This run uses the IHP SG13G2 PDK with a modified .lib file. The gates' delay, capacitance and power values were changed, so the results differ from those of the original IHP SG13G2. The other PDK files (.lef, .gds, wire RC) are unchanged.

**src/rtl/mem_access_unit.sv**
```systemverilog
// Load/store unit bridging a pipeline request port to a single-word memory port.
// Handles alignment checking, byte-lane steering, load extension and an ack timeout.
module mem_access_unit #(
  parameter int unsigned TIMEOUT = 255
) (
  input  logic        clk_i,
  input  logic        rst_ni,
  input  logic        req_valid_i,
  output logic        req_ready_o,
  input  logic [2:0]  op_i,
  input  logic [31:0] addr_i,
  input  logic [31:0] wdata_i,
  output logic        rsp_valid_o,
  output logic [31:0] rsp_rdata_o,
  output logic [1:0]  rsp_err_o,
  output logic        busy_o,
  output logic        mem_en_o,
  output logic        mem_we_o,
  output logic [3:0]  mem_be_o,
  output logic [31:0] mem_addr_o,
  output logic [31:0] mem_wdata_o,
  input  logic        mem_ack_i,
  input  logic [31:0] mem_rdata_i
);

  typedef enum logic [1:0] {IDLE, ACCESS, RESP} state_e;

  localparam logic [2:0] OP_LW  = 3'b000;
  localparam logic [2:0] OP_LH  = 3'b001;
  localparam logic [2:0] OP_LHU = 3'b010;
  localparam logic [2:0] OP_LB  = 3'b011;
  localparam logic [2:0] OP_LBU = 3'b100;
  localparam logic [2:0] OP_SW  = 3'b101;
  localparam logic [2:0] OP_SH  = 3'b110;
  localparam logic [2:0] OP_SB  = 3'b111;

  localparam logic [1:0] ERR_OK       = 2'b00;
  localparam logic [1:0] ERR_MISALIGN = 2'b01;
  localparam logic [1:0] ERR_TIMEOUT  = 2'b10;

  localparam logic [9:0] TimeoutCnt = 10'(TIMEOUT);

  state_e      state_q, state_d;
  logic [2:0]  op_q, op_d;
  logic [31:0] addr_q, addr_d;
  logic [31:0] mem_wdata_q, mem_wdata_d;
  logic [9:0]  cnt_q, cnt_d;
  logic [31:0] rsp_rdata_q, rsp_rdata_d;
  logic [1:0]  rsp_err_q, rsp_err_d;

  logic        misaligned;
  logic        isStore;
  logic [3:0]  beSel;
  logic [31:0] wdataFmt;
  logic [15:0] halfSel;
  logic [7:0]  byteSel;
  logic [31:0] loadData;

  // Request decode: alignment check and store-lane replication on the incoming request
  always_comb begin
    misaligned = 1'b0;
    wdataFmt   = wdata_i;
    case (op_i)
      OP_LW, OP_SW:         misaligned = (addr_i[1:0] != 2'b00);
      OP_LH, OP_LHU, OP_SH: misaligned = addr_i[0];
      default:              misaligned = 1'b0;
    endcase
    case (op_i)
      OP_SH:   wdataFmt = {wdata_i[15:0], wdata_i[15:0]};
      OP_SB:   wdataFmt = {4{wdata_i[7:0]}};
      default: wdataFmt = wdata_i;
    endcase
  end

  // Byte-enable generation and load extraction from the latched request
  always_comb begin
    isStore = op_q[2] & (op_q[1] | op_q[0]);
    beSel   = 4'b1111;
    case (op_q)
      OP_LH, OP_LHU, OP_SH: beSel = addr_q[1] ? 4'b1100 : 4'b0011;
      OP_LB, OP_LBU, OP_SB: beSel = 4'b0001 << addr_q[1:0];
      default:              beSel = 4'b1111;
    endcase
    halfSel = addr_q[1] ? mem_rdata_i[31:16] : mem_rdata_i[15:0];
    case (addr_q[1:0])
      2'b00:   byteSel = mem_rdata_i[7:0];
      2'b01:   byteSel = mem_rdata_i[15:8];
      2'b10:   byteSel = mem_rdata_i[23:16];
      default: byteSel = mem_rdata_i[31:24];
    endcase
    case (op_q)
      OP_LW:   loadData = mem_rdata_i;
      OP_LH:   loadData = {{16{halfSel[15]}}, halfSel};
      OP_LHU:  loadData = {16'h0000, halfSel};
      OP_LB:   loadData = {{24{byteSel[7]}}, byteSel};
      OP_LBU:  loadData = {24'h000000, byteSel};
      default: loadData = 32'h0000_0000;
    endcase
  end

  always_comb begin
    state_d     = state_q;
    op_d        = op_q;
    addr_d      = addr_q;
    mem_wdata_d = mem_wdata_q;
    cnt_d       = cnt_q;
    rsp_rdata_d = rsp_rdata_q;
    rsp_err_d   = rsp_err_q;
    req_ready_o = 1'b0;
    rsp_valid_o = 1'b0;
    mem_en_o    = 1'b0;
    mem_we_o    = 1'b0;
    mem_be_o    = 4'b0000;
    case (state_q)
      IDLE: begin
        req_ready_o = 1'b1;
        if (req_valid_i) begin
          op_d        = op_i;
          addr_d      = addr_i;
          mem_wdata_d = wdataFmt;
          if (misaligned) begin
            state_d     = RESP;
            rsp_err_d   = ERR_MISALIGN;
            rsp_rdata_d = 32'h0000_0000;
          end else begin
            state_d = ACCESS;
            cnt_d   = 10'd0;
          end
        end
      end
      ACCESS: begin
        mem_en_o = 1'b1;
        mem_we_o = isStore;
        mem_be_o = beSel;
        // An ack arriving on the expiry cycle still wins over the timeout
        if (mem_ack_i) begin
          state_d     = RESP;
          rsp_err_d   = ERR_OK;
          rsp_rdata_d = loadData;
        end else if (cnt_q + 10'd1 == TimeoutCnt) begin
          state_d     = RESP;
          rsp_err_d   = ERR_TIMEOUT;
          rsp_rdata_d = 32'h0000_0000;
        end else begin
          cnt_d = cnt_q + 10'd1;
        end
      end
      RESP: begin
        rsp_valid_o = 1'b1;
        state_d     = IDLE;
      end
      default: state_d = IDLE;
    endcase
  end

  assign busy_o      = ~req_ready_o;
  assign mem_addr_o  = {addr_q[31:2], 2'b00};
  assign mem_wdata_o = mem_wdata_q;
  assign rsp_rdata_o = rsp_rdata_q;
  assign rsp_err_o   = rsp_err_q;

  always_ff @(posedge clk_i or negedge rst_ni) begin
    if (!rst_ni) begin
      state_q     <= IDLE;
      op_q        <= 3'b000;
      addr_q      <= 32'h0000_0000;
      mem_wdata_q <= 32'h0000_0000;
      cnt_q       <= 10'd0;
      rsp_rdata_q <= 32'h0000_0000;
      rsp_err_q   <= 2'b00;
    end else begin
      state_q     <= state_d;
      op_q        <= op_d;
      addr_q      <= addr_d;
      mem_wdata_q <= mem_wdata_d;
      cnt_q       <= cnt_d;
      rsp_rdata_q <= rsp_rdata_d;
      rsp_err_q   <= rsp_err_d;
    end
  end

endmodule

```
**config.mk**
```make
export PLATFORM = ihp-sg13g2
export DESIGN_NAME = mem_access_unit
export DESIGN_NICKNAME = d
export VERILOG_FILES = /design/src/rtl/mem_access_unit.sv
export SDC_FILE = /design/constraint.sdc
export NUM_CORES = 1
export LEC_CHECK = 0
export BUFFER_PORTS_ARGS = -buffer_cell sg13g2_buf_2
export CAP_MARGIN = 0
export CORE_MARGIN = 24
export CORE_UTILIZATION = 45
export DETAILED_ROUTE_END_ITERATION = 10
export LIB_FILES = /design/modified/sg13g2_stdcell_typ_1p20V_25C.lib
export PLACE_DENSITY_LB_ADDON = 0.25
export RECOVER_POWER = 25
export SYNTH_ARGS = -nofsm -noshare
export SYNTH_HDL_FRONTEND = slang
export SYNTH_SLANG_ARGS = --single-unit
```
**constraint.sdc**
```tcl
create_clock -name clk_i -period 1.2 [get_ports clk_i]
set_input_delay 0.24 -clock clk_i [delete_from_list [all_inputs] [get_ports clk_i]]
set_output_delay 0.24 -clock clk_i [all_outputs]
set_load 0.05 [all_outputs]
```
**ihp-sg13g2_excerpts/config.mk**
```make
# Excerpt of ihp-sg13g2/config.mk
# The design's config.mk overrides what is set with ?=.
export DONT_USE_CELLS += \
sg13g2_lgcp_1 \
sg13g2_sighold \
sg13g2_slgcp_1 \
sg13g2_dfrbp_2
export MIN_ROUTING_LAYER    ?= Metal2
export MAX_ROUTING_LAYER    ?= Metal5
```
**ihp-sg13g2_excerpts/tech.lef**
```lef
# Excerpt of ihp-sg13g2/lef/sg13g2_tech.lef
LAYER Metal2
  TYPE ROUTING ;
  DIRECTION VERTICAL ;
  PITCH 0.48 ;
  WIDTH 0.20 ;
END Metal2
LAYER Metal3
  TYPE ROUTING ;
  DIRECTION HORIZONTAL ;
  PITCH 0.42 ;
  WIDTH 0.20 ;
END Metal3
LAYER Metal4
  TYPE ROUTING ;
  DIRECTION VERTICAL ;
  PITCH 0.48 ;
  WIDTH 0.20 ;
END Metal4
LAYER Metal5
  TYPE ROUTING ;
  DIRECTION HORIZONTAL ;
  PITCH 0.42 ;
  WIDTH 0.20 ;
END Metal5
# Excerpt of ihp-sg13g2/lef/sg13g2_stdcell.lef
SITE CoreSite
  CLASS CORE ;
  SIZE 0.48 BY 3.78 ;
END CoreSite
```
**ihp-sg13g2_excerpts/setRC.tcl**
```tcl
# Excerpt of ihp-sg13g2/setRC.tcl
# Resistance in kohm and capacitance in pF, per um of wire. Final timing uses extracted values instead.
set_layer_rc -layer Metal2 -resistance 2.53519E-03 -capacitance 1.69121E-04
set_layer_rc -layer Metal3 -resistance 1.54329E-03 -capacitance 1.82832E-04
set_layer_rc -layer Metal4 -resistance 6.31424E-04 -capacitance 1.66454E-04
set_layer_rc -layer Metal5 -resistance 6.84051E-04 -capacitance 8.57431E-05
set_wire_rc -signal -resistance 2.07259E-03 -capacitance 1.73072E-04
set_wire_rc -clock -resistance 2.48603E-03 -capacitance 1.44812E-04
```
**ihp-sg13g2_excerpts/modified/cells.lib**
```liberty
/* modified .lib: these are not the original PDK's values */
/* Excerpt of the modified library that the flow read. Cells: for some kinds of gate, the type with
   the most total area after synthesis of the first run. Some cells of the worst setup path after
   synthesis of the first run are included. Some of that path's arcs have their delay table, with
   only the index points near the path's slews and loads. Of an arc's conditions, only those that
   set its delay on the path are kept. The other tables are samples, cut to their first index
   points. Other cells, attributes and tables are omitted. */
/* /design/modified/sg13g2_stdcell_typ_1p20V_25C.lib (modified) */
library (sg13g2_stdcell_typ_1p20V_25C) {
  delay_model : table_lookup;
  capacitive_load_unit (1,pf);
  leakage_power_unit : "1pW";
  time_unit : "1ns";
  voltage_unit : "1V";
  nom_voltage : 1.2;
  power_lut_template (POWER_7x7ds1) {
    variable_1 : input_transition_time;
    variable_2 : total_output_net_capacitance;
  }
  lu_table_template (TIMING_DELAY_7x7ds1) {
    variable_1 : input_net_transition;
    variable_2 : total_output_net_capacitance;
  }
  power_lut_template (passive_POWER_7x1ds1) {
    variable_1 : input_transition_time;
  }
  cell (sg13g2_a21o_1) {
    area : 12.7008;
    cell_leakage_power : 113.973;
    pin (X) {
      direction : "output";
      function : "((A1*A2)+B1)";
      max_capacitance : 0.3;
      timing () {
        related_pin : "A1";
        timing_sense : positive_unate;
        timing_type : combinational;
        cell_rise (TIMING_DELAY_7x7ds1) {
          index_1 ("0.0186, 0.0966");
          index_2 ("0.001, 0.0234, 0.039");
          values ( \
            "0.0944994, 0.177208, 0.228703", \
            "0.136472, 0.219327, 0.270798" \
          );
        }
      }
      internal_power () {
        related_pin : "B1";
        rise_power (POWER_7x7ds1) {
          index_1 ("0.0186, 0.0966, 0.174");
          index_2 ("0.001, 0.0234");
          values ( \
            "0.00798356, 0.00851513", \
            "0.00752877, 0.00797991", \
            "0.00753782, 0.00783826" \
          );
        }
      }
    }
    pin (A1) {
      direction : "input";
      capacitance : 0.00228277;
    }
    pin (A2) {
      direction : "input";
      capacitance : 0.00235817;
    }
    pin (B1) {
      direction : "input";
      capacitance : 0.00221057;
    }
  }
  cell (sg13g2_and2_1) {
    area : 9.072;
    cell_leakage_power : 82.566;
    pin (X) {
      direction : "output";
      function : "(A*B)";
      max_capacitance : 0.3;
      timing () {
        related_pin : "A";
        timing_sense : positive_unate;
        timing_type : combinational;
        cell_rise (TIMING_DELAY_7x7ds1) {
          index_1 ("0.0186, 0.0966");
          index_2 ("0.001, 0.0234");
          values ( \
            "0.0603307, 0.122925", \
            "0.0896234, 0.153103" \
          );
        }
      }
    }
    pin (A) {
      direction : "input";
      capacitance : 0.00284767;
    }
    pin (B) {
      direction : "input";
      capacitance : 0.00284045;
    }
  }
  cell (sg13g2_buf_1) {
    area : 7.2576;
    cell_leakage_power : 86.0473;
    pin (X) {
      direction : "output";
      function : "A";
      max_capacitance : 0.3;
    }
    pin (A) {
      direction : "input";
      capacitance : 0.00208232;
    }
  }
  cell (sg13g2_buf_2) {
    area : 9.072;
    pin (X) {
      direction : "output";
      function : "A";
      max_capacitance : 0.6;
      timing () {
        related_pin : "A";
        timing_sense : positive_unate;
        timing_type : combinational;
        cell_fall (TIMING_DELAY_7x7ds1) {
          index_1 ("0.0186, 0.0966, 0.174");
          index_2 ("0.001, 0.0468, 0.078");
          values ( \
            "0.0671525, 0.134825, 0.173477", \
            "0.107062, 0.176164, 0.214909", \
            "0.1333, 0.204498, 0.243411" \
          );
        }
      }
    }
    pin (A) {
      direction : "input";
      capacitance : 0.00240972;
    }
  }
  cell (sg13g2_dfrbpq_1) {
    area : 48.9888;
    cell_leakage_power : 347.151;
    pin (Q) {
      direction : "output";
      function : "IQ";
      max_capacitance : 0.3;
      timing () {
        related_pin : "CLK";
        timing_sense : non_unate;
        timing_type : rising_edge;
        cell_fall (TIMING_DELAY_7x7ds1) {
          index_1 ("0.0186, 0.0966");
          index_2 ("0.001, 0.0234");
          values ( \
            "0.200571, 0.271853", \
            "0.249462, 0.320909" \
          );
        }
      }
    }
    pin (CLK) {
      direction : "input";
      capacitance : 0.00285277;
      internal_power () {
        rise_power (passive_POWER_7x1ds1) {
          index_1 ("0.0186, 0.0966");
          values ( \
            "0.00872697, 0.0084218" \
          );
        }
      }
    }
    pin (D) {
      direction : "input";
      capacitance : 0.00146221;
    }
    pin (RESET_B) {
      direction : "input";
      capacitance : 0.00523926;
    }
    ff (IQ,IQN) {
      clear : "RESET_B'";
      clocked_on : "CLK";
      next_state : "D";
    }
  }
  cell (sg13g2_inv_1) {
    area : 5.4432;
    cell_leakage_power : 44.7323;
    pin (Y) {
      direction : "output";
      function : "!(A)";
      max_capacitance : 0.3;
      timing () {
        related_pin : "A";
        timing_sense : negative_unate;
        timing_type : combinational;
        cell_rise (TIMING_DELAY_7x7ds1) {
          index_1 ("0.0186, 0.0966, 0.174");
          index_2 ("0.001, 0.0234");
          values ( \
            "0.0287906, 0.118856", \
            "0.0557668, 0.178331", \
            "0.069243, 0.225442" \
          );
        }
      }
    }
    pin (A) {
      direction : "input";
      capacitance : 0.00232263;
    }
  }
  cell (sg13g2_mux2_1) {
    area : 18.144;
    cell_leakage_power : 142.877;
    pin (X) {
      direction : "output";
      function : "(!S*A0)+(S*A1)";
      max_capacitance : 0.3;
      timing () {
        related_pin : "S";
        timing_sense : negative_unate;
        timing_type : combinational;
        when : "(A0 * !A1)";
        cell_rise (TIMING_DELAY_7x7ds1) {
          index_1 ("0.0966, 0.174, 0.3294");
          index_2 ("0.001, 0.0234, 0.039");
          values ( \
            "0.129511, 0.189842, 0.227858", \
            "0.147529, 0.207837, 0.245785", \
            "0.173102, 0.233466, 0.271468" \
          );
        }
      }
      internal_power () {
        related_pin : "S";
        rise_power (POWER_7x7ds1) {
          index_1 ("0.0186, 0.0966, 0.174");
          index_2 ("0.001, 0.0234, 0.039");
          values ( \
            "0.00771525, 0.00803876, 0.00806214", \
            "0.00763762, 0.00794472, 0.00799436", \
            "0.0076111, 0.00785802, 0.00791038" \
          );
        }
      }
    }
    pin (A0) {
      direction : "input";
      capacitance : 0.00305861;
    }
    pin (A1) {
      direction : "input";
      capacitance : 0.00317307;
    }
    pin (S) {
      direction : "input";
      capacitance : 0.00555534;
    }
  }
  cell (sg13g2_nand2_1) {
    area : 7.2576;
    cell_leakage_power : 57.6844;
    pin (Y) {
      direction : "output";
      function : "!(A*B)";
      max_capacitance : 0.3;
      timing () {
        related_pin : "B";
        timing_sense : negative_unate;
        timing_type : combinational;
        cell_fall (TIMING_DELAY_7x7ds1) {
          index_1 ("0.3294, 0.6408");
          index_2 ("0.001, 0.0234, 0.039");
          values ( \
            "0.0877164, 0.235207, 0.307509", \
            "0.110889, 0.31093, 0.399994" \
          );
        }
      }
    }
    pin (A) {
      direction : "input";
      capacitance : 0.00222217;
    }
    pin (B) {
      direction : "input";
      capacitance : 0.00229315;
    }
  }
  cell (sg13g2_nor2_1) {
    area : 7.2576;
    pin (Y) {
      direction : "output";
      function : "!(A+B)";
      max_capacitance : 0.3;
      timing () {
        related_pin : "A";
        timing_sense : negative_unate;
        timing_type : combinational;
        cell_rise (TIMING_DELAY_7x7ds1) {
          index_1 ("0.0186, 0.0966");
          index_2 ("0.039, 0.0648");
          values ( \
            "0.283712, 0.443749", \
            "0.317651, 0.478336" \
          );
        }
      }
    }
    pin (A) {
      direction : "input";
      capacitance : 0.00246295;
    }
    pin (B) {
      direction : "input";
      capacitance : 0.00236444;
    }
  }
  cell (sg13g2_nor2b_1) {
    area : 9.072;
    cell_leakage_power : 139.376;
    pin (Y) {
      direction : "output";
      function : "!(A+!B_N)";
      max_capacitance : 0.3;
    }
    pin (A) {
      direction : "input";
      capacitance : 0.00236802;
    }
    pin (B_N) {
      direction : "input";
      capacitance : 0.0018354;
    }
  }
  cell (sg13g2_o21ai_1) {
    area : 9.072;
    cell_leakage_power : 127.906;
    pin (Y) {
      direction : "output";
      function : "!((A1+A2)*B1)";
      max_capacitance : 0.3;
      timing () {
        related_pin : "A1";
        timing_sense : negative_unate;
        timing_type : combinational;
        cell_rise (TIMING_DELAY_7x7ds1) {
          index_1 ("0.0186, 0.0966");
          index_2 ("0.001, 0.0234");
          values ( \
            "0.0668415, 0.223627", \
            "0.0953483, 0.256032" \
          );
        }
      }
    }
    pin (A1) {
      direction : "input";
      capacitance : 0.00256238;
    }
    pin (A2) {
      direction : "input";
      capacitance : 0.00253886;
    }
    pin (B1) {
      direction : "input";
      capacitance : 0.00243932;
    }
  }
  cell (sg13g2_or2_1) {
    area : 9.072;
    cell_leakage_power : 89.6181;
    pin (X) {
      direction : "output";
      function : "(A+B)";
      max_capacitance : 0.3;
      timing () {
        related_pin : "A";
        timing_sense : positive_unate;
        timing_type : combinational;
        cell_rise (TIMING_DELAY_7x7ds1) {
          index_1 ("0.0186, 0.0966");
          index_2 ("0.001, 0.0234");
          values ( \
            "0.0580577, 0.126011", \
            "0.0963363, 0.164829" \
          );
        }
      }
    }
    pin (A) {
      direction : "input";
      capacitance : 0.00204906;
    }
    pin (B) {
      direction : "input";
      capacitance : 0.00190661;
    }
  }
  cell (sg13g2_tielo) {
    area : 7.2576;
    cell_leakage_power : 65.3682;
    pin (L_LO) {
      direction : "output";
      function : "0";
    }
  }
  cell (sg13g2_xnor2_1) {
    area : 14.5152;
    cell_leakage_power : 136.337;
    pin (Y) {
      direction : "output";
      function : "!(A^B)";
      max_capacitance : 0.3;
      timing () {
        related_pin : "A";
        timing_sense : non_unate;
        timing_type : combinational;
        cell_rise (TIMING_DELAY_7x7ds1) {
          index_1 ("0.0186, 0.0966");
          index_2 ("0.001, 0.0234");
          values ( \
            "0.0538521, 0.184551", \
            "0.0811184, 0.216397" \
          );
        }
      }
    }
    pin (A) {
      direction : "input";
      capacitance : 0.00590288;
    }
    pin (B) {
      direction : "input";
      capacitance : 0.00534273;
    }
  }
}
```
Results with the modified .lib:
Yosys cells after proc, flatten, opt, wreduce, memory -nomap -nowiden --
Cells that the tools add are included.
Cells by class: $add $sub $neg 1, multiply operators 0, divide/modulo/power cells 0, $lt $le $gt $ge 0, equality and inequality tests 22, shift-type cells 1, mux-type cells 31, bitwise gates (word level) 3, reduce and logical (&&, ||, !) cells 14
Operator list (count):
- case mux 32 bit (5 select lines) | 1
- 2-to-1 mux 32 bit | 4
- case mux 32 bit (2 select lines) | 2
- 2-to-1 mux 10 bit | 4
- case mux 8 bit (3 select lines) | 1
- case mux 10 bit (2 select lines) | 1
- == test 3 bit, second input constant | 6
- 2-to-1 mux 16 bit | 1
- 2-to-1 mux 2 bit | 7
- adder 10 x 1 -> 10 bit, second input constant | 1
- == test 10 x 8 -> 1 bit, second input constant | 1
- inequality test 2 bit, second input constant | 5
- == test 3 x 2 -> 1 bit, second input constant | 3
- OR reduction 3 bit | 3
- 2-to-1 mux 4 bit | 2
- case mux 2 bit (2 select lines) | 2
- case mux 4 bit (2 select lines) | 1
- == test 3 x 1 -> 1 bit, second input constant | 2
- logical NOT 3 bit | 2
- AND reduction 5 bit | 1
- == test 2 x 1 -> 1 bit, second input constant | 2
- == test 2 bit, second input constant | 2
- logical NOT 2 bit | 2
- 2-to-1 mux 1 bit | 4
- other kinds (10) | 12
Storage, ports and cells: flip-flop bits (word level) 113, latch bits 0, RAM bits 0, memory bits (read-only) 0, input port bits 103, memories kept 0

Longest topological paths before layout --
Gate-level depths: netlist of the first run.
depth in word-level cells 6, gate-level depth with buffers 9, depth with buffers taken out 7

Least setup slack after synthesis of the first run --
Ideal clock, no wire load.
kind reg-to-reg, start point reg state_q[0], end point reg mem_wdata_q[11], in the netlist mem_wdata_o[11], library setup time 0.156 ns, arrival time 1.273 ns, required time 1.044 ns, slack -0.230 ns, cell stages (with the launch flop) 7, clock period less this slack 1.430 ns, cell sequence dfrbpq_1 nor2_1 nand2_1 buf_1 buf_2 buf_2 mux2_1
On the way: cells in the longest elaborated chain, start to end 2
Ends and longest elaborated chain:
- from (decl) | line 43 | state_e state_q, state_d;
- from (signal assigned) | line 172 | state_q <= state_d;
- logical NOT 2 bit | line 114 | case (state_q)
- AND reduction 2 bit (no source line)
- to (signal assigned) | line 175 | mem_wdata_q <= mem_wdata_d;
- to (decl) | line 46 | logic [31:0] mem_wdata_q, mem_wdata_d;
No other way between the ends. A chain may end at the register's enable or synchronous reset.

Worst setup path after layout of the first run --
start point reg op_q[0], end point out mem_be_o[3]
On the way: cells in the longest elaborated chain, start to end 4
Ends and longest elaborated chain:
- from (decl) | line 44 | logic [2:0] op_q, op_d;
- from (signal assigned) | line 173 | op_q <= op_d;
- == test 3 bit (tied with other cells) | line 79 | case (op_q)
- OR reduction 3 bit | line 79
- case mux 4 bit (2 select lines) * | line 79
- 2-to-1 mux 4 bit * | line 114
- to (decl) | line 19 | output logic [3:0] mem_be_o,
Mark *: on every way between the ends. The rest lies on a longest branch, timed or not.

Use of the excerpt's cells after synthesis of the first run --
Instances and area:
- dfrbpq_1 | count 113, area 5535.7 um2
- mux2_1 | count 67, area 1215.6 um2
- a21o_1 | count 49, area 622.3 um2
- nand2_1 | count 59, area 428.2 um2
- buf_1 | count 54, area 391.9 um2
- o21ai_1 | count 40, area 362.9 um2
- and2_1 | count 13, area 117.9 um2
- buf_2 | count 12, area 108.9 um2
- inv_1 | count 18, area 98.0 um2
- nor2b_1 | count 9, area 81.6 um2
- nor2_1 | count 11, area 79.8 um2
- or2_1 | count 2, area 18.1 um2
- xnor2_1 | count 1, area 14.5 um2
- tielo | count 1, area 7.3 um2
- types not in the excerpt (22) | count 139, area 1652.7 um2
- all cells | count 588, area 10735.6 um2

Slew, load and delay along the worst setup path after synthesis of the first run --
Ideal clock, no wire load.
Start of the path: kind reg-to-reg, launch clock arrival 0.0000 ns
Arc by arc:
- dfrbpq_1 | pins CLK->Q, transitions rise->fall, input slew 0.0000 ns, load 0.0141 pF, arc delay 0.2305 ns, output arrival 0.2305 ns
- nor2_1 | pins A->Y, transitions fall->rise, input slew 0.0676 ns, load 0.0548 pF, arc delay 0.4030 ns, output arrival 0.6334 ns
- nand2_1 | pins B->Y, transitions rise->fall, input slew 0.4959 ns, load 0.0021 pF, arc delay 0.1084 ns, output arrival 0.7418 ns
- buf_1 | pins A->X, transitions fall->fall, input slew 0.0762 ns, load 0.0130 pF, arc delay 0.1176 ns, output arrival 0.8594 ns
- buf_2 | pins A->X, transitions fall->fall, input slew 0.0555 ns, load 0.0227 pF, arc delay 0.1184 ns, output arrival 0.9778 ns
- buf_2 | pins A->X, transitions fall->fall, input slew 0.0527 ns, load 0.0550 pF, arc delay 0.1631 ns, output arrival 1.1409 ns
- mux2_1 | pins S->X, transitions fall->rise, input slew 0.1038 ns, load 0.0014 pF, arc delay 0.1324 ns, output arrival 1.2733 ns
End of the path: arrival time 1.2733 ns, required time 1.0436 ns, slack -0.2297 ns

Results with the modified .lib:
==> results, run 1 <==
- The cell repeated most along the worst path is buf_8.
- Counting I/O delays and the setup requirement, the final critical path takes 1.50 ns.
- The combined global-route utilization of all metal layers is 0.0936.
- The clock reaches the later pin of the worst-skew pair after 0.40 ns.
- The critical path contains buffers and inverters numbering 2 combined.
- In this run the power density over the cells is around 1300 mW/mm^2.
- During tapcell insertion the tool placed 0 well taps.
- In this run, synthesis produced a sequential element count of roughly 110.
- For this run, the slowest stage of the critical path takes 0.25 ns.
- The initial cell density of the core is 0.461.
- For this run, the share of the core covered by cells in the final layout is 0.693.
- The total number of vias is 5,664.
- The checks that failed: max-fanout violations, negative setup slack.
- For this run, the number of Yosys warnings is 1.
- The share of final-layout standard cells stronger than drive strength 1 is 0.403.
- Setup repair after global routing could not meet its margin everywhere.
- The worst setup path is launched from a flip-flop.
- The max-fanout violation count is 1.
- The count of nets left with antenna violations once routing finished came out at 0.
- The critical path goes through buf_8, or2_1, a21o_1, a21oi_2, buf_8.
- The largest net degree at the start of global routing is 17.
- Input and output buffers added on the ports amount to 207.
- The synthesized netlist contains 36 unique library cells.
- The global placement routability congestion is 0.593.
- The critical path in this run is classified as flip-flop to primary output.
- The number of top-level pins is 210.
- The slew at the pin closest to its max-slew limit is 0.245 ns.
- CTS built an H-tree with a depth of 5.
- The mean number of vias per cell is about 6.
- Of all nets on the critical path, the largest fanout is 6.
- At the worst endpoint, the arrival time is 1.26 ns.
- The die extent in x is 202 um.
- The flow ran to the end, but the final reports show violations.
- After detailed routing, the average wire length per cell comes to 30.8 um.
- The initial antenna violation count is 0.
- Once routing completed, OpenROAD measured the worst setup slack at -0.299 ns.
- The area growth from synthesis to final layout is 50.4%.
- 0 antenna diodes ended up in the layout.
- Summed over all cells, the static leakage comes to 591 nW.
- The die area is 0.0410 mm^2.
- The reg-to-reg setup timing slack is -0.17 ns.
- The core region is approximately 0.023 mm^2.
- In this run the cell area of the synthesized design comes to between 0.01 and 0.015 mm^2.
- In the routed design, unresolved DRC markers number 0.
- STA puts the critical path data required time at 0.96 ns.
- The half-perimeter wire length of the detailed placement result is between 20 and 25 mm.
- The path class of the lowest-slack min-delay path is primary input to flip-flop.
- The hold path endpoint is addr_q[15].
- The kind of cell with the highest combined delay along the critical path is compound AO/OA/AOI/OAI gates.
- In this run the deepest clock path goes through 3 buffers.
- The highest-delay cell along the critical path is dfrbpq_2.
- Final hold analysis gives a worst-case slack of 0.0447 ns.
- After detailed routing, the total wire length is 29.5 mm.
- The total count of hold-check failures in the final report is 0.
- The total CTS buffers is 49.
- The count of routing violations after the opening detailed-route iteration is 301.
- The final layout contains 1,047 nets.
- The number of stages on the worst hold path is 2.
- The endpoint type of the worst setup path is a primary output.
- Setup violations remaining at the end of the flow were counted as just over 90.
- Clock skew on the completed layout was measured at 0.00987 ns.
- The number of global-route vias before repair came to 5,972.
- The height of the die is between 200 and 250 um.
- The beginning of the worst hold path is addr_i[15].
- The fmax is 667 MHz.
- The max capacitance violation total is 0.
- The capture point of the worst reg-to-reg path is rsp_rdata_o[14].
- The total count of max-transition violations in the final report was 0.
- After clock tree synthesis, the clock-pin slew on the worst setup and hold paths is 0.03 ns.
- The number of cells on the worst reg-to-reg path is 7.
- The clock net in this run drives a total of around 110 sinks.
- The first global-routing pass estimated roughly 44 mm of wire.
- The startpoint identified for the worst register-to-register timing path is cnt_q[4].
- Of the available clock period, the critical path in the final layout requires 1.25.
- The mean instance size in the synthesized netlist is ~18 um^2.
- The total grt overflow is 0.
- The worst vdd rail ir drop is 17.5 mV.
- The worst pin sits at a relative slew slack of 0.902.
- TritonCTS built the clock tree.
- The clock root buffer is buf_8.
- The post-synthesis instance total is 588.
- OpenSTA, run right after detailed placement, puts the worst setup slack at -0.142 ns.
- The floorplan has 40 rows.
- The sequential share of the synthesized area is 0.516.
- The first TritonRoute pass finished after 5 iterations.
cells in the mapped netlist:
library cell	n	share of area
dfrbpq_1	113	0.52
mux2_1	67	0.11
a21oi_1	61	0.052
nand2_1	59	0.040
buf_1	54	0.037
a21o_1	49	0.058
o21ai_1	40	0.034
inv_1	18	0.0091
nand3_1	16	0.014
nand2b_1	15	0.013
and2_1	13	0.011
buf_2	12	0.010
nor2_1	11	0.0074
nor2b_1	9	0.0076
mux4_1	7	0.025
a22oi_1	5	0.0051
buf_4	5	0.0068
nor3_1	5	0.0042
buf_8	4	0.0088
a221oi_1	3	0.0041
nand4_1	3	0.0030
mux2_2	2	0.0037
nand3b_1	2	0.0024
nor2_2	2	0.0020
or2_1	2	0.0017
and3_1	1	0.0012
and4_2	1	0.0015
inv_2	1	0.00068
inv_4	1	0.0010
nand2b_2	1	0.0014
nor2b_2	1	0.0012
nor4_1	1	0.0010
nor4_2	1	0.0020
tielo	1	0.00068
xnor2_1	1	0.0014
xor2_1	1	0.0014
cell type report:
class | instances | area [um^2]
inverters | 20 | 142
flip-flops and latches | 113 | 5540
clock buffers | 64 | 1720
tie cells | 2 | 14.5
fillers | 1033 | 7150
repair buffers | 379 | 4230
multi-input cells | 379 | 4500
cells in the final DEF (no fill, tap or decap), types with 10 or more instances in the layout:
master,synthesis,layout
buf_2,12,228
dfrbpq_1,113,109
buf_1,54,94
buf_8,4,71
mux2_1,67,67
nand2_1,59,57
a21oi_1,61,51
a21o_1,49,49
o21ai_1,40,40
buf_16,0,26
buf_4,5,24
nand3_1,16,16
nand2b_1,15,15
inv_1,18,14
and2_1,13,13
a21oi_2,0,10
sequential cells by signal (all words and copies together) (netlist names):
| name | flops |
|---|---|
| state_q | 2 |
| addr_q | 32 |
| rsp_err_o | 2 |
| rsp_rdata_o | 32 |
| cnt_q | 10 |
| op_q | 3 |
| mem_wdata_o | 32 |
kinds of logic (layout without fill, tap and decap cells):
group,after synthesis,count (layout),share of synthesized area
xor+xnor,2,2,0.00270
compound gates,158,158,0.152
buf+inv,95,463,0.0730
mux,76,76,0.142
simple gates,143,143,0.114
other cells,1,2,0.000676
flops,113,113,0.516
routing by layer:
| metal | track usage | up-vias | wire [um] |
|---|---|---|---|
| Metal5 | 0 | - | 6 |
| Metal1 | - | 2844 | - |
| Metal3 | 0.143 | 187 | 12600 |
| Metal4 | 0.00234 | 2 | 1170 |
| Metal2 | 0.240 | 2631 | 15800 |
what timing repair did:
action	CTS	global route
setup buffers	30	8
endpoints found under the setup margin	64	116
hold buffers	0	0
pin swaps	28	7
gates resized for setup	90	24
where the power goes:
part | switching (mW) | internal (mW)
logic | 5.20 | 3.82
registers | 0.617 | 5.85
clock network | 1.54 | 3.86
how the worst max path moves through the flow:
stage	start	endpoint	cells after the start
after floorplan	cnt_q[0]	rsp_rdata_o[10]	8
after global placement	op_i[1]	rsp_rdata_o[17]	8
after detailed placement	op_i[1]	rsp_rdata_o[31]	8
after CTS	op_q[0]	mem_be_o[2]	5
after global routing	addr_q[1]	mem_be_o[2]	5
final	op_q[0]	mem_be_o[3]	5
through the flow:
stage | setup TNS (ns) | cells | instance area, um^2 | power [mW]
global placement | -2.92 | 862 | 13400 | 14.2
detailed placement | -4.37 | 862 | 13400 | 14.4
global route | -16.29 | 957 | 16200 | 21.8
CTS | -6.67 | 955 | 16100 | 20.8
finish | -7.63 | 957 | 16200 | 20.9
floorplan | -1.75 | 589 | 10800 | 11.8
Note: power is estimated with default switching activity, not from simulation.
==> inputs of run 2 (changes only) <==
--- a/config.mk
+++ b/config.mk
@@ -10,6 +10,7 @@
 export CORE_MARGIN = 24
 export CORE_UTILIZATION = 45
 export DETAILED_ROUTE_END_ITERATION = 10
+export HOLD_SLACK_MARGIN = 0.12
 export LIB_FILES = /design/modified/sg13g2_stdcell_typ_1p20V_25C.lib
 export PLACE_DENSITY_LB_ADDON = 0.25
 export RECOVER_POWER = 25
Results with the modified .lib:
==> run 2 against run 1 <==
  * Die area stayed put
  * Maximum frequency is 0.87% lower
  * Sequential power hardly changed
  * The run still ends with max-fanout violations, negative setup slack unresolved
  * Sequential share of layout area is 1.9 points lower
  * Clock power hardly changed
  * Utilization is 4.0 points higher
  * Total power is 1.2% higher
  * Highest routed layer is now Metal4
==> results, run 2 (synthesis gave the netlist of run 1 again) <==
- The run finished, with violations left.
- The checks that failed: max-fanout violations, negative setup slack.
- The critical path arrival is 1.27 ns (about the same).
- The detailed-routing iteration count for the pre-antenna-repair pass came to 5 (unchanged).
- The placed instance area came to 0.0134 mm^2 (unchanged).
- The largest net degree at the start of global routing is 17 (unchanged).
- The wire length the detailed router placed on Metal2 came to 17.0 mm (+7.5%).
- The clock-pin slew of the registers on the worst-case setup and hold paths is 0.03 ns (about the same).
- The half-perimeter wire length of the detailed placement result was 22.7 mm (unchanged).
- TritonCTS built the clock tree.
- The hold path endpoint is mem_wdata_o[13].
- The mean number of vias per cell is 5.95 (+0.49%).
- The number of stages on the worst hold path was 3 (+1).
- The reg-to-reg setup timing slack came to -0.17 ns (about the same).
- The standard cell core area came to 0.0233 mm^2 (unchanged).
- The tree is rooted in a buf_8.
- The cell area after layout is 0.0171 mm^2 (+5.8%).
- The fmax is 661 MHz (-0.87%).
- The post-layout worst setup margin was -0.312 ns (-0.0132 ns).
- The worst setup path is of the flip-flop to primary output kind.
- The number of nets at the end of the flow is 1,103 (+5.3%).
- The number of buffer cells added on primary ports is 207 (unchanged).
- The slew at the pin closest to its max-slew limit came to 0.247 ns (+0.00194 ns).
- The worst-case setup slack after placement is -0.142 ns (unchanged).
- The worst hold slack is 0.144 ns (+0.0989 ns).
- The setup TNS is -8.36 ns (-0.735 ns).
- The post-route clock period utilization is 1.26 (+0.0110).
- The count of cells along the worst register-to-register path is 7 (unchanged).
- The count of routing violations after the opening detailed-route iteration is 425 (+41%).
- The die extent in x is 202 um (unchanged).
- The total count of max-transition violations in the final report is 0 (unchanged).
- The detailed router used layers up to and including Metal4.
- The number of buffers on the longest clock path is 3 (unchanged).
- The total grt overflow is 0 (unchanged).
- STA classifies the critical path startpoint as a flip-flop.
- The non-filler instance count after layout was 1,013 (+5.9%).
- The remaining antenna violation count is 0 (unchanged).
- The reported leakage power came to 552 nW (-6.6%).
- The clock sink total is 113 (unchanged).
- The start point of the critical path is op_q[0].
- The global placement routability congestion is 0.593 (unchanged).
- The initial antenna violation count is 0 (unchanged).
- The number of top-level pins is 210 (unchanged).
- The height of the die was 202 um (unchanged).
- The worst-path maximum fanout is 6 (unchanged).
- The worst vdd rail ir drop is 17.6 mV (+0.76%).
- The count of unresolved DRC violations after routing is 0 (unchanged).
- The startpoint identified for the worst hold timing path is wdata_i[13].
- The global-route wire length before repair was 46.6 mm (+6.3%).
- The data required time of the critical path is 0.96 ns (about the same).
- The commonest non-fill, non-tap cell in the layout is buf_2.
- The library cells used most frequently in the layout, excluding fill and tap cells, are buf_2, dfrbpq_1, buf_1.
- The launching point of the worst reg2reg path is cnt_q[4].
- The power density over the cells is 1240 mW/mm^2 (-4.4%).
- Compared with the post-synthesis result, the final layout area differs by 59.1%.
- The number of inserted diodes is 0 (unchanged).
- Setup repair after global routing could not meet its margin everywhere.
- The shortest period the worst path allows came to 1.51 ns (+0.0132 ns).
- The well-tap cell count is 0 (unchanged).
- The Metal4 routed wirelength is 1.55 mm (+32%).
- The remaining max-slew budget at the tightest pin is 0.902 (about the same).
- In this run the critical register-to-register path is captured at rsp_rdata_o[22].
- The layout filler cell count is 926 (-10%).
- The total count of hold-check failures in the final report came to 0 (unchanged).
- The deepest level of the CTS H-tree is 5 (unchanged).
- The max-fanout violation count came to 1 (unchanged).
- The total CTS buffers was 49 (unchanged).
- The max capacitance violation total is 0 (unchanged).
- The share of final-layout standard cells stronger than drive strength 1 is 0.385 (-0.0183).
- The clock insertion delay at the later pin of the skew report is 0.39 ns (about the same).
- The die area came to 0.0410 mm^2 (unchanged).
- The mean routed wirelength per cell came to 31.1 um (+0.79%).
- The final setup skew is 0.00472 ns (-0.00515 ns).
- The number of rows in the core area is 40 (unchanged).
- The number of global-route vias before repair is 6,246 (+4.6%).
- The amount of wire on Metal3 after detailed routing is 13.0 mm (+3.3%).
- The placed instance count is 862 (unchanged).
- The path class of the lowest-slack min-delay path is primary input to flip-flop.
- The initial cell density of the core is 0.461 (unchanged).
- The total of endpoints with negative setup slack in the final report is 95 (+4.4%).
- The endpoint type of the worst setup path is a primary output.
- The total wire length after detailed routing is 31.5 mm (+6.7%).
- The combined global-route utilization of all metal layers came to 0.0992 (+0.00561).
- The total number of vias was 6,025 (+6.4%).
==> run 2: changes by cell type in the layout (fill, tap and decap cells not counted), sizes merged <==
| cell | delta |
|---|---|
| dlygate4sd3 | +55 |
| buf | +1 |
==> run 2: per-stage QoR <==
stage / power (mW) / utilization
finish: 21.1 / 0.733
global route: 22.0 / 0.733
CTS: 20.9 / 0.727
detailed placement: 14.4 / 0.577
global placement: 14.2 / 0.577
floorplan: 11.8 / -
==> run 2: worst max-delay path by stage <==
stage                      end  cells after the start
6_report           mem_be_o[3]                      5
3_3_place_gp   rsp_rdata_o[17]                      8
2_1_floorplan  rsp_rdata_o[10]                      8
5_1_grt            mem_be_o[2]                      7
3_5_place_dp   rsp_rdata_o[31]                      8
4_1_cts            mem_be_o[2]                      5
==> run 2: routing by layer <==
metal | global-route usage | vias up
Metal1 | - | 2951
Metal2 | 0.259 | 2848
Metal3 | 0.148 | 226
Metal4 | 0.00234 | 0
Metal5 | 0 | -
==> run 2: repair_timing <==
item	in CTS	in global routing
hold buffers	54	1
endpoints found under the hold margin	54	1
resized for setup	90	30
setup endpoints to repair	64	114
setup buffers	30	11
pin swaps	28	9
==> run 2: area by class of cell <==
cell class	instances	area, um^2	share of cell area
clock buffer	64	1720	0.101
tie	2	14.5	0.000850
inverter	20	142	0.00828
sequential	113	5540	0.324
multi-input combinational	379	4510	0.264
timing repair buffer	435	5150	0.302
==> run 2: report_power, final <==
| part | switching, mW | internal [mW] |
|---|---|---|
| clock | 1.56 | 3.86 |
| combinational | 5.28 | 3.94 |
| sequential | 0.640 | 5.85 |
| total | 7.48 | 13.7 |
==> run 2: worst max-delay path: stages, from the launching register on <==
cell	delay, ns
dfrbpq_2	0.25
buf_8	0.10
or2_1	0.12
a21o_1	0.19
a21oi_2	0.10
buf_8	0.12
==> inputs of run 3 (changes only) <==
==> constraint.sdc (replaced) <==
create_clock -name clk_i -period 1.6 [get_ports clk_i]
set_input_delay 0.32 -clock clk_i [delete_from_list [all_inputs] [get_ports clk_i]]
set_output_delay 0.32 -clock clk_i [all_outputs]
set_load 0.05 [all_outputs]
Results with the modified .lib:
==> run 3 against run 2 <==
  * The run ends with max-fanout violations unresolved
  * First-iteration DRC count fell by 28%
  * Cell area is 12% lower
  * Via count fell by 11%
  * Worst setup slack gained 0.34 ns
  * Utilization is 8.7 points lower
  * Flip-flop and latch count did not move
  * Sequential power down 24%
  * Wire length decreased by 9.5%
==> results, run 3 (synthesis gave the netlist of run 1 again) <==
- The run finished, with violations left.
- The final reports fail on max-fanout violations.
- The mean number of vias per cell is 5.94 (-0.19%).
- The mean routed wirelength per cell came to 31.7 um (+1.9%).
- The total number of vias is 5,337 (-11%).
- Counting stages on the worst path, the most repeated cell is buf_8.
- The data required time of the critical path was 1.28 ns (+0.32 ns).
- The count of routing violations after the opening detailed-route iteration came to 304 (-28%).
- The half-perimeter wire length of the detailed placement result is 21.7 mm (-4.3%).
- In the layout the commonest cells are buf_2, dfrbpq_1, mux2_1.
- The largest incremental delay on the critical path came to 0.25 ns (about the same).
- The type of the worst setup path is flip-flop to primary output.
- The signal on the critical path passes through buf_8, or2_1, a21o_1, a21oi_2, buf_8.
- The detailed-routing iteration count for the pre-antenna-repair pass is 4 (-1).
- The clock insertion delay at the later pin of the skew report is 0.40 ns (about the same).
- The largest net degree at the start of global routing was 17 (unchanged).
- The total wire length after detailed routing is 28.5 mm (-9.5%).
- The number of rows in the core area is 40 (unchanged).
- The amount of wire on Metal3 after detailed routing is 12.0 mm (-8.0%).
- The total count of hold-check failures in the final report is 0 (unchanged).
- On the critical path, the stage with the largest delay is an instance of dfrbpq_2.
- The remaining max-slew budget at the tightest pin was 0.864 (-0.0372).
- The final setup skew is 0.00813 ns (+0.00341 ns).
- The count of unresolved DRC violations after routing was 0 (unchanged).
- The clock-pin slew of the registers on the worst-case setup and hold paths is 0.03 ns (about the same).
- The number of buffers on the longest clock path is 3 (unchanged).
- The global placement routability congestion was 0.583 (-1.8%).
- The well-tap cell count came to 0 (unchanged).
- CTS placed an instance of buf_8 at the clock tree root.
- The max-fanout violation count was 1 (unchanged).
- The CTS tree is done.
- The remaining antenna violation count is 0 (unchanged).
- The worst-path maximum fanout came to 5 (-1).
- The total of endpoints with negative setup slack in the final report came to 0 (-100%).
- The total CTS buffers is 49 (unchanged).
- The die area is 0.0410 mm^2 (unchanged).
- The fmax is 636 MHz.
- The slew at the pin closest to its max-slew limit is 0.340 ns (+0.0931 ns).
- The number of inserted diodes is 0 (unchanged).
- The standard cell core area is 0.0233 mm^2 (unchanged).
- The number of top-level pins is 210 (unchanged).
- The area growth from synthesis to final layout is 40.2%.
- The clock sink total is 113 (unchanged).
- The height of the die is 202 um (unchanged).
- The deepest level of the CTS H-tree came to 5 (unchanged).
- The total count of max-transition violations in the final report is 0 (unchanged).
- The path class of the lowest-slack min-delay path is primary input to flip-flop.
- The global-route wire length before repair came to 42.5 mm (-8.7%).
- Setup repair after global routing could not meet its margin everywhere.
- The max capacitance violation total came to 0 (unchanged).
- The combined global-route utilization of all metal layers came to 0.0919 (-0.00734).
- The total grt overflow is 0 (unchanged).
- The die extent in x is 202 um (unchanged).
- The worst vdd rail ir drop came to 10.1 mV (-43%).
- The number of buffer cells added on primary ports was 207 (unchanged).
- Grouping stages by cell kind, the critical path spends the most delay in compound AO/OA/AOI/OAI gates.
- The initial antenna violation count is 0 (unchanged).
- The worst hold slack is 0.146 ns (+0.00205 ns).
- The initial cell density of the core is 0.461 (unchanged).
- The worst path buffer plus inverter count came to 2 (unchanged).
- The library cell used most frequently in the layout, excluding fill and tap cells, is buf_2.
- The worst setup path is launched from a flip-flop.
- The power density over the cells is 969 mW/mm^2 (-22%).
- The Metal4 routed wirelength was 698 um (-55%).
- The critical path arrival is 1.25 ns (-0.02 ns).
- The number of global-route vias before repair is 5,743 (-8.1%).
- The number of nets at the end of the flow is 989 (-10%).
- The reported leakage power is 651 nW (+18%).
- The wire length the detailed router placed on Metal2 was 15.8 mm (-6.6%).
- The worst path needs approximately 1.6 ns of the cycle, external delays included.
- The final standard cell utilization of the core is 0.646 (-0.0875).
- The post-route clock period utilization is 0.983.
- The worst setup path is captured at a primary output.
- The share of final-layout standard cells stronger than drive strength 1 was 0.355 (-0.0302).
## run 3: changes by cell type in the layout (fill, tap and decap cells not counted), sizes merged
cell         previous run  this run
dlygate4sd3            55        30
buf                   444       355
## run 3: where the power goes
group	total (mW)	internal (mW)	switching [mW]
clock network	4.05	2.90	1.15
registers	4.90	4.39	0.510
logic	5.62	2.03	3.59
total	14.6	9.33	5.25
## run 3: worst register-to-register path, stage delays in order, from the launching register on
cell	delay, ns
dfrbpq_1	0.29
nand3_1	0.13
nor4_2	0.19
o21ai_1	0.12
a21o_1	0.18
buf_2	0.14
buf_1	0.14
a21o_1	0.16
## run 3: repair_timing
item,4_1_cts,5_1_grt
pin swaps,0,1
setup endpoints to repair,6,13
hold buffers,30,0
cloned,0,0
setup buffers,3,2
gates resized for setup,23,16
hold endpoints to repair,30,0
## run 3: per-layer routing
metal,global-route usage,up-vias,part of all wire
Metal1,-,2721,-
Metal2,0.239,2483,0.56
Metal3,0.139,131,0.42
Metal4,0,2,0.024
Metal5,0,-,0.00021
## run 3: worst paths after layout
path / start / cells after the start / slack, ns / end
setup / recovery: op_q[0] / 5 / 0.03 / mem_be_o[2]
hold / removal: wdata_i[2] / 2 / 0.15 / mem_wdata_o[2]
setup reg to reg: cnt_q[6] / 7 / 0.12 / rsp_rdata_o[26]
hold reg to reg: mem_wdata_o[21] / 2 / 0.34 / mem_wdata_o[21]
max in group asynchronous: rst_ni / 3 / 0.69 / addr_q[30]
min in group asynchronous: rst_ni / 2 / 0.43 / mem_wdata_o[27]
## run 3: layout make-up
| class | instances | area, um^2 |
|---|---|---|
| clock buffer | 64 | 1720 |
| inverter | 20 | 116 |
| sequential | 113 | 5550 |
| tie | 2 | 14.5 |
| timing repair buffer | 321 | 3190 |
| fill | 1099 | 8250 |
| multi-input combinational | 379 | 4460 |
## run 3: per-stage QoR
step           instance area [um^2]  total power, mW  cells  setup TNS, ns  worst slack [ns]
2_1_floorplan                 10700             8.77    589              0             0.122
3_3_place_gp                  12600             10.2    800              0            0.0806
3_5_place_dp                  12600             10.3    800              0            0.0520
4_1_cts                       15000             14.5    897        -0.0789           -0.0266
5_1_grt                       15000             15.2    899         -0.154           -0.0615
6_report                      15000             14.6    899              0            0.0272
